### config.mk
export PLATFORM = asap7
export DESIGN_NAME = demixer_iq
export DESIGN_NICKNAME = d
export VERILOG_FILES = /design/src/rtl/demixer_iq.sv
export SDC_FILE = /design/constraint.sdc
export NUM_CORES = 1
export LEC_CHECK = 0
export BUFFER_PORTS_ARGS = -buffer_cell BUFx2_ASAP7_75t_R
export CAP_MARGIN = 20
export CORE_MARGIN = 1.5
export CORE_UTILIZATION = 60
export CORNER = BC
export DETAILED_ROUTE_END_ITERATION = 16
export PLACE_DENSITY = 0.79
export REMOVE_ABC_BUFFERS = 1
export SLEW_MARGIN = 20
export SYNTH_ARGS = -nofsm -noshare
export SYNTH_HDL_FRONTEND = slang
export SYNTH_SLANG_ARGS = --single-unit
### constraint.sdc
# times in ps, capacitances in fF
create_clock -name clock -period 907 [get_ports clock]
set_input_delay 226.75 -clock clock [delete_from_list [all_inputs] [get_ports clock]]
set_output_delay 226.75 -clock clock [all_outputs]
set_load 5 [all_outputs]
### src/rtl/demixer_iq.sv
// rtl/demixer_iq.sv - IQ demixer: real sample times ternary LO, integrate-and-dump per frame
//
// Purpose:
//   Multiplies each accepted real sample by in-phase and quadrature LO values
//   (-1/0/+1). It sums the products over 2**DECIM_LOG2 accepted samples. It
//   then presents the floor-scaled, 15-bit saturated frame averages.
//
// Ports:
//   clock        in   rising-edge clock
//   reset        in   asynchronous active-low reset
//   clr          in   synchronous frame restart (drops the sample on that edge)
//   mixin_valid  in   qualifies mixin
//   mixin[14:0]  in   real sample, two's complement
//   LO_i[1:0]    in   in-phase LO: 1x = -1, 01 = +1, 00 = 0
//   LO_q[1:0]    in   quadrature LO, same encoding
//   out_ready    in   downstream consumes the held result
//   out_valid    out  i_o/q_o hold an unconsumed result
//   i_o[14:0]    out  in-phase frame result
//   q_o[14:0]    out  quadrature frame result
//   overrun      out  sticky: an unconsumed result was overwritten

module demixer_iq #(
  parameter int DECIM_LOG2 = 3
) (
  input  logic        clock,
  input  logic        reset,
  input  logic        clr,
  input  logic        mixin_valid,
  input  logic [14:0] mixin,
  input  logic [1:0]  LO_i,
  input  logic [1:0]  LO_q,
  input  logic        out_ready,
  output logic        out_valid,
  output logic [14:0] i_o,
  output logic [14:0] q_o,
  output logic        overrun
);

  // 16-bit terms summed over 2**DECIM_LOG2 samples cannot exceed this width.
  localparam int AW = 16 + DECIM_LOG2;
  localparam logic signed [AW-1:0] SAT_MAX = AW'(16383);
  localparam logic signed [AW-1:0] SAT_MIN = AW'(-16384);

  logic signed [AW-1:0]     r_acc_i;
  logic signed [AW-1:0]     r_acc_q;
  logic [DECIM_LOG2-1:0]    r_cnt;

  logic                     w_accept;
  logic                     w_dump;
  logic signed [15:0]       w_mix_ext;
  logic signed [15:0]       w_term_i;
  logic signed [15:0]       w_term_q;
  logic signed [AW-1:0]     w_sum_i;
  logic signed [AW-1:0]     w_sum_q;
  logic signed [AW-1:0]     w_shr_i;
  logic signed [AW-1:0]     w_shr_q;

  // The 16-bit width lets -(-16384) land exactly on +16384.
  function automatic logic signed [15:0] f_lo_mul(input logic signed [15:0] s,
                                                  input logic [1:0] lo);
    if (lo[1])      return -s;
    else if (lo[0]) return s;
    else            return '0;
  endfunction

  function automatic logic [14:0] f_sat(input logic signed [AW-1:0] v);
    if (v > SAT_MAX)      return 15'h3FFF;
    else if (v < SAT_MIN) return 15'h4000;
    else                  return v[14:0];
  endfunction

  assign w_accept  = mixin_valid && !clr;
  assign w_dump    = w_accept && (r_cnt == {DECIM_LOG2{1'b1}});
  assign w_mix_ext = {mixin[14], mixin};
  assign w_term_i  = f_lo_mul(w_mix_ext, LO_i);
  assign w_term_q  = f_lo_mul(w_mix_ext, LO_q);
  assign w_sum_i   = r_acc_i + {{DECIM_LOG2{w_term_i[15]}}, w_term_i};
  assign w_sum_q   = r_acc_q + {{DECIM_LOG2{w_term_q[15]}}, w_term_q};
  // An arithmetic shift of a two's complement value rounds toward minus infinity.
  assign w_shr_i   = w_sum_i >>> DECIM_LOG2;
  assign w_shr_q   = w_sum_q >>> DECIM_LOG2;

  // Accumulators and sample counter.
  always_ff @(posedge clock or negedge reset) begin
    if (!reset) begin
      r_acc_i <= '0;
      r_acc_q <= '0;
      r_cnt   <= '0;
    end else if (clr || w_dump) begin
      r_acc_i <= '0;
      r_acc_q <= '0;
      r_cnt   <= '0;
    end else if (w_accept) begin
      r_acc_i <= w_sum_i;
      r_acc_q <= w_sum_q;
      r_cnt   <= r_cnt + DECIM_LOG2'(1);
    end
  end

  // Result holding register. clr never touches it.
  always_ff @(posedge clock or negedge reset) begin
    if (!reset) begin
      out_valid <= 1'b0;
      i_o       <= '0;
      q_o       <= '0;
      overrun   <= 1'b0;
    end else if (w_dump) begin
      i_o       <= f_sat(w_shr_i);
      q_o       <= f_sat(w_shr_q);
      out_valid <= 1'b1;
      if (out_valid && !out_ready) overrun <= 1'b1;
    end else if (out_valid && out_ready) begin
      out_valid <= 1'b0;
    end
  end

endmodule

==> results of run 1 <==
stage by stage:
stage | utilization | power [mW] | worst slack (ps) | hold slack, ps
2_1_floorplan | - | 0.318 | 255 | 37.4
3_3_place_gp | 0.643 | 0.343 | 199 | 38.2
3_5_place_dp | 0.643 | 0.346 | 189 | 38.7
4_1_cts | 0.654 | 0.435 | 240 | 38.8
5_1_grt | 0.654 | 0.449 | 223 | 40.6
6_report | 0.654 | 0.436 | 233 | 38.8
routing by layer:
metal / up-vias / global-route usage
M1: 2924 / -
M2: 4316 / 0.217
M3: 489 / 0.201
M4: 46 / 0.0237
M5: 2 / 0.0172
M6: 0 / 0
M7: - / 0
placed cells by master, fill, tap and decap left out, types with 2 or more instances in the layout:
cell	synthesis	layout
AND2x2	52	52
AND3x1	31	31
AND4x1	12	12
AND5x1	3	3
AO21x1	28	28
AO221x1	3	3
AO22x1	6	6
AO32x1	6	6
AOI211x1	2	2
AOI21x1	39	39
AOI22x1	4	4
BUFx12	0	2
BUFx2	42	55
BUFx3	8	4
BUFx4	0	9
DFFASRHQNx1	73	73
FAx1	4	4
INVx1	80	80
INVx4	0	3
MAJx2	49	49
NAND2x1	23	23
NAND3x1	3	3
NOR2x1	19	19
NOR3x1	11	11
OA211x2	29	29
OA21x2	39	39
OA31x2	5	5
OAI21x1	7	7
OAI22x1	36	36
OR2x2	37	37
OR3x1	37	37
OR4x1	24	24
OR5x1	12	12
TIEHIx1	1	73
XNOR2x1	3	3
XNOR2x2	54	54
XOR2x2	4	4
cell type report:
cell class              instances  area [um2]
multi-input cells             591        67.9
fillers                       908        58.8
flip-flops and latches         73        27.7
repair buffers                 59        4.36
inverters                      80        3.50
tie cells                      73        3.19
well taps                      96        2.80
clock buffers                  11        1.39
clock inverters                 5       0.437
power by group through the flow:
stage	clock [mW]	sequential [mW]	combinational [mW]
2_1_floorplan	0	0.120	0.198
3_3_place_gp	0	0.122	0.221
3_5_place_dp	0	0.123	0.223
4_1_cts	0.0915	0.120	0.224
5_1_grt	0.0955	0.121	0.232
6_report	0.0909	0.120	0.225
state kept, by name (all words and copies together) (netlist names):
signal     cells
q_o           15
out_valid      1
overrun        1
r_acc_i       19
r_acc_q       19
r_cnt          3
i_o           15
cell families after synthesis:
group	Yosys count
AO/OA/AOI/OAI	210
flip-flops	73
AND/OR/NAND/NOR	267
buffers and inverters	136
adder cells (fa/ha/maj)	53
XOR/XNOR	61
other	1
worst paths after layout:
| path | from | to | cells past startpoint |
|---|---|---|---|
| worst max-delay path | LO_i[1] | i_o[2] | 19 |
| worst min-delay path | r_acc_i[2] | r_acc_i[2] | 1 |
| worst max register to register | r_acc_i[0] | i_o[2] | 15 |
| worst min register to register | r_acc_i[2] | r_acc_i[2] | 1 |
| max in group asynchronous | reset | r_acc_q[4] | 2 |
| min in group asynchronous | reset | i_o[13] | 1 |
==> flow_metrics.tcl, run 1 <==
set metrics [dict create \
    outcome "completed" \
    pwr-share-comb 0.516 \
    cts.htree.levels 3 \
    finalNetCount 915 \
    grt_pass1_wl_um 3350 \
    start_util 0.611 \
    p_switching_uw 177 \
    area_growth_pct 7.13 \
    vias 7777 \
    cp_max_fo 31 \
    grt_pass1_vias 7050 \
    die_height_um 16.2 \
    yosys.area_share.simple 0.245 \
    avgViaCountPerCell 7.87 \
    cap_violations 0 \
    synthCells 801 \
    numClockSinks 73 \
    slowest_delay_ps 50 \
    insertion_delay_ps 50 \
    numPortBuffers 55 \
    num_rows 48 \
    ir_drop_v 0.00147 \
    synth_common_cells "INVx1 (80), DFFASRHQNx1 (73), XNOR2x2 (54)" \
    path_delay_family "compound AO/OA/AOI/OAI gates" \
    drtIter0Drc 176 \
    async_reset_ff_frac 1.00 \
    ant_nets 0 \
    power_frac_seq 0.275 \
    synth_xor_area_frac 0.0946 \
    drv_slew 0 \
    final_cells 988 \
    wl_m2_um 745 \
    cp.required_ps 941 \
    dp_hpwl_um 1570 \
    root_buffer "BUFx4" \
    synth_area_leaders "DFFASRHQNx1 (27%), XNOR2x2 (8.3%), MAJx2 (6.2%)" \
    hold_buffers 0 \
    synth_area_um2 104 \
    wl_per_cell_um 2.12 \
    drc 0 \
    swShare 0.407 \
    dr_wl_m3_um 1090 \
    hold_viol_final 0 \
    r2r_setup_slack_ps 502 \
    cts_resized 0 \
    fin_worst_skew_ps 3.53 \
    crit_path_end_kind "flip-flop" \
    num_antenna_cells 0 \
    start_kind "primary input" \
    p_leak_nw 70.1 \
    core_area_um2 170 \
    worst_pin_slew_ps 193 \
    worstSetupPathType "in -> reg" \
    min_period_ps 674 \
    synth_compound_area_frac 0.244 \
    ys_seq_elements 73 \
    dieArea_um2 261 \
    grt_setup_unrepaired "false" \
    synth-adder-area-share 0.0698 \
    arrival_ps 707 \
    wirelength_um 2090 \
    crit_path_cell_trace "BUFx2 > INVx1 > BUFx3 > AND2x2 > AO21x1 > AO22x1 > FAx1 > INVx1 > FAx1 > INVx1 > OA211x2 > OR5x1 > AOI22x1 > OR2x2 > OA21x2 > OA211x2 > XNOR2x2 > MAJx2 > AOI21x1" \
    drive_above_1_share 0.396 \
    io_pins 56 \
    fin_crit_sh 0.743 \
    synth_flop_cell "DFFASRHQNx1" \
    cp_common_cell "INVx1" \
    cts_tree "built" \
    die_w_um 16.2 \
    synth_warnings 1 \
    post-cts-setup-buffer-count 0 \
    setup_viol 0 \
    fmax_mhz 1480 \
    yosysUniqueCellTypes 46 \
    yosysTopAreaCell "DFFASRHQNx1" \
    min_path_type "reg -> reg" \
    globalRouteOverflowTotal 0 \
    cp_num_buf_inv 5 \
    p_per_area_mw_per_mm2 3920 \
    grt_max_degree 40 \
    seq_area_frac_synth 0.266 \
    track_usage 0.0951 \
    crit_path_top_delay_cell "XNOR2x2" \
    synth_top_area_share 0.266 \
    dr.pass1.iters 4 \
    placed_cells 972 \
    dpl_cell_area_um2 109 \
    yosysMostFrequentCell "INVx1" \
    slew_headroom 0.398 \
    synth_comb_area_leader "simple AND/OR/NAND/NOR gates" \
    routabilityCongestion 0.563 \
    fin_area_um2 111 \
    p_clk_frac 0.208 \
    p_int_uw 259 \
    clockBufferDepth 2 \
    m4_length_um 221 \
    syn_avg_cell_area_um2 0.130 \
    cts_buffers 9 \
    finalSetupTns_ps 0 \
    path_clk_slew_ps 19 \
]
Power figures use the tool's default switching activity.
==> inputs of run 2 (changes only) <==
Settings changed: CORE_UTILIZATION 60 to 56, PLACE_DENSITY 0.79 to 0.78.
Clock period 907 ps to 600 ps, I/O delays scaled along.
==> run 2 against run 1 <==
  * First-iteration DRC count grew 14%
  * Combinational power grew 51%
  * Non-clock buffer count grew 5
  * Sequential power grew 51%
  * Critical endpoint is now i_o[0]
==> flow_metrics.tcl, run 2 (synthesis gave the netlist of run 1 again) <==
set metrics [dict create \
    outcome "completed" \
    drv_slew 0 \
    grt_max_degree 39 \
    setup_viol 0 \
    ant_nets 0 \
    min_delay_path_depth 1 \
    globalRouteOverflowTotal 0 \
    cp.required_ps 634 \
    num_rows 49 \
    start_kind "primary input" \
    drive_above_1_share 0.399 \
    dr.pass1.iters 4 \
    reg_top3 "r_acc_i (19), r_acc_q (19)" \
    crit_path_end_kind "flip-flop" \
    drc 0 \
    layout_commonest_cell "INVx1" \
    crit_path_cell_trace "BUFx2 > AND2x2 > AO21x1 > AO22x1 > FAx1 > INVx1 > FAx1 > INVx1 > OA211x2 > OR5x1 > AOI22x1 > OR2x2 > OA21x2 > OA211x2 > XNOR2x2 > MAJx2 > AOI21x1" \
    die_height_um 16.6 \
    area_growth_pct 7.58 \
    cp_max_fo 15 \
    final_cell_mix "INVx1 (80), DFFASRHQNx1 (73), TIEHIx1 (73)" \
    dieArea_um2 276 \
    drtIter0Drc 201 \
    min_path_type "reg -> reg" \
    cts_buffers 9 \
    r2r.worst_path.cells 15 \
    cap_violations 0 \
    cts_tree "built" \
    wirelength_um 2020 \
    dp_hpwl_um 1520 \
    num_antenna_cells 0 \
    track_usage 0.0877 \
    use_m3 0.178 \
    cts_resized 0 \
    finalPower_uw 654 \
    root_buffer "BUFx4" \
    insertion_delay_ps 49 \
    gr-max-usage-layer "M2" \
    arrival_ps 561 \
    p_leak_nw 70.5 \
    post-cts-setup-buffer-count 0 \
    start_util 0.579 \
    avgViaCountPerCell 7.70 \
    slew_headroom 0.398 \
    io_pins 56 \
    finalSetupTns_ps 0 \
    grt_setup_unrepaired "false" \
    numPortBuffers 55 \
    fmax_mhz 1900 \
    fin_crit_sh 0.878 \
    vias 7665 \
    grt_pass1_wl_um 3280 \
    crit_path_top_delay_cell "XNOR2x2" \
    min_period_ps 527 \
    grt_pass1_vias 6811 \
    ir_drop_v 0.00176 \
    finalNetCount 920 \
    grtUsagem4 0.0227 \
    worstSetupPathType "in -> reg" \
    clockBufferDepth 2 \
    slowest_delay_ps 50 \
    die_w_um 16.6 \
    hold_buffers 0 \
    whs_ps 39.7 \
    numClockSinks 73 \
    routabilityCongestion 0.554 \
    p_per_area_mw_per_mm2 5850 \
    wl_per_cell_um 2.03 \
    core_area_um2 179 \
    worst_pin_slew_ps 193 \
    nFillCells 1009 \
    path_clk_slew_ps 19 \
    cts.htree.levels 3 \
    grtUsagem2 0.206 \
    hold_viol_final 0 \
    fin_worst_skew_ps 3.26 \
]
[run 2: cell count changes in the layout (fill, tap and decap cells not counted)]
cell / before / now
BUFx3: 4 / 9
INVx3: 1 / 4
INVx4: 3 / 0
BUFx12: 2 / 1
BUFx8: 0 / 2
INVx5: 1 / 0
[run 2: stage by stage]
step,std cells,worst slack [ps],utilization,area (um2)
floorplan,817,24.5,-,102
global placement,979,31.1,0.613,110
detailed placement,979,24.2,0.613,110
CTS,995,75.3,0.623,112
global route,995,58.2,0.623,112
finish,995,73.2,0.623,112
[run 2: per-layer routing]
layer  part of all wire  wire length (um)  vias to the layer above
M1                    -                 -                     2935
M5                0.018                37                        0
M4                0.098               198                       39
M2                 0.39               779                     4283
M6                    0                 0                        0
M7                    0                 0                        -
M3                 0.50              1000                      408
[run 2: path summary, 6_finish.rpt]
kind	start	end	slack, ps
max in group asynchronous	reset	i_o[13]	400
setup reg to reg	r_acc_i[0]	i_o[0]	200
hold / removal	r_acc_i[1]	r_acc_i[1]	40
hold reg to reg	r_acc_i[1]	r_acc_i[1]	40
min in group asynchronous	reset	q_o[0]	117
setup / recovery	LO_i[0]	i_o[0]	73
[run 2: worst max-delay path, delay by kind of cell]
kind | cells | cell delay (ps)
adder cells (fa/ha/maj) | 3 | 84
XOR/XNOR | 1 | 50
AO/OA/AOI/OAI | 7 | 132
buffers and inverters | 3 | 51
AND/OR/NAND/NOR | 3 | 86
[run 2: power by group]
part	total [mW]	internal, mW	switching, mW
Clock	0.134	0.0652	0.0687
Combinational	0.339	0.171	0.168
Sequential	0.181	0.157	0.0238
Total	0.654	0.393	0.260
[run 2: area by class of cell]
cell class | instances | area [um2] | area share
tie | 73 | 3.19 | 0.0286
multi-input combinational | 591 | 67.9 | 0.608
inverter | 80 | 3.50 | 0.0313
clock buffer | 12 | 1.50 | 0.0134
clock inverter | 4 | 0.292 | 0.00261
timing repair buffer | 64 | 4.80 | 0.0429
tap | 98 | 2.86 | 0.0256
sequential | 73 | 27.7 | 0.248
==> inputs of run 3 (changes only) <==
Settings changed: RECOVER_POWER from default to 25.
==> run 3 against run 2 <==
  * Final cell count unchanged
  * Clock skew down 0.11 ps
  * Setup slack worse by 0.33 ps
  * Register-to-register slack is essentially flat
  * Non-clock buffer count unchanged
  * Fmax about the same
  * Power about the same
  * Largest cell class unchanged
  * Largest power group unchanged
  * Highest routed layer unchanged
==> flow_metrics.tcl, run 3 (synthesis gave the netlist of run 1 again) <==
set metrics [dict create \
    outcome "completed" \
    cts.htree.levels 3 \
    numClockSinks 73 \
    cts_resized 0 \
    clockBufferDepth 2 \
    slew_headroom 0.399 \
    post-cts-setup-buffer-count 0 \
    min_period_ps 527 \
    finalSetupTns_ps 0 \
    num_antenna_cells 0 \
    start_kind "primary input" \
    fmax_mhz 1900 \
    cts_tree "built" \
    track_usage 0.0877 \
    root_buffer "BUFx4" \
    io_pins 56 \
    setup_viol 0 \
    dieArea_um2 276 \
    dr.pass1.iters 4 \
    fin_worst_skew_ps 3.15 \
    grt_pass1_vias 6811 \
    layout_commonest_cell "INVx1" \
    min-delay-start "r_acc_i[1]" \
    reg_top3 "r_acc_i (19), r_acc_q (19)" \
    avgViaCountPerCell 7.70 \
    area_growth_pct 7.57 \
    finalNetCount 920 \
    num_rows 49 \
    p_leak_nw 70.5 \
    dpl_cell_area_um2 110 \
    worstSetupPathType "in -> reg" \
    hold_buffers 0 \
    arrival_ps 561 \
    fin_crit_sh 0.879 \
    final_cells 995 \
    cp-startpoint "LO_i[0]" \
    drive_above_1_share 0.399 \
    final_cell_mix "INVx1 (80), DFFASRHQNx1 (73), TIEHIx1 (73)" \
    ir_drop_v 0.00176 \
    numPortBuffers 55 \
    cap_violations 0 \
    wl_per_cell_um 2.03 \
    die_w_um 16.6 \
    drtIter0Drc 190 \
    min_path_type "reg -> reg" \
    fin_area_um2 112 \
    hold_viol_final 0 \
    wirelength_um 2020 \
    postLayoutCoreUtil 0.623 \
    core_area_um2 179 \
    ant_nets 0 \
    globalRouteOverflowTotal 0 \
    die_height_um 16.6 \
    routabilityCongestion 0.554 \
    nFillCells 1010 \
    drc 0 \
    grt_max_degree 39 \
    path_clk_slew_ps 19 \
    finalPower_uw 654 \
    drv_slew 0 \
    start_util 0.579 \
    placed_cells 979 \
    cp.required_ps 634 \
    dp_hpwl_um 1520 \
    grt_setup_unrepaired "false" \
    insertion_delay_ps 49 \
    p_per_area_mw_per_mm2 5850 \
    crit_path_end_kind "flip-flop" \
    cp_max_fo 15 \
    vias 7659 \
    worst_pin_slew_ps 192 \
    cts_buffers 9 \
    r2r-start "r_acc_i[0]" \
    grt_pass1_wl_um 3280 \
]
## run 3: cell types whose count changed in the layout (fill, tap and decap cells not counted)
| cell | change |
|---|---|
| BUFx3 | -1 |
| BUFx2 | +1 |
## run 3: per-layer routing
metal	wire length, um	vias up	track usage	share of wire
M1	-	2935	-	-
M2	783	4282	0.206	0.39
M3	1000	403	0.178	0.50
M4	193	39	0.0227	0.096
M5	37	0	0.0184	0.018
M6	0	0	0	0
M7	0	-	0	0
## run 3: per-stage QoR
step                      worst slack, ps  hold slack [ps]
after floorplan                      24.5             37.4
after global placement               31.1             38.5
after detailed placement             24.2             39.2
after CTS                            75.3             39.3
after global routing                 58.2             40.4
final                                72.9             39.7
## run 3: worst paths after layout
check	endpoint	slack [ps]	cells past startpoint
min	r_acc_i[1]	40	1
min in group asynchronous	q_o[0]	117	1
max in group asynchronous	i_o[13]	382	2
max reg2reg	i_o[0]	200	15
min reg2reg	r_acc_i[1]	40	1
max	i_o[0]	73	17
## run 3: cell type report
class,instances,area (um2),area share
Clock buffer,12,1.50,0.0134
Clock inverter,4,0.292,0.00261
Inverter,80,3.50,0.0313
Multi-Input combinational cell,591,67.9,0.608
Sequential cell,73,27.7,0.248
Tap cell,98,2.86,0.0256
Tie cell,73,3.19,0.0286
Timing Repair Buffer,64,4.78,0.0428
## run 3: worst max-delay path, cell delays in order
cell     delay, ps
BUFx2           22
AND2x2          30
AO21x1          18
AO22x1          23
FAx1            18
INVx1           16
FAx1            31
INVx1           12
OA211x2         29
OR5x1           38
AOI22x1         15
OR2x2           19
OA21x2          18
OA211x2         21
XNOR2x2         50
MAJx2           35
AOI21x1          9
## run 3: power breakdown
group	internal [mW]	switching (mW)
Clock	0.0652	0.0684
Combinational	0.171	0.168
Sequential	0.157	0.0238
Total	0.393	0.260
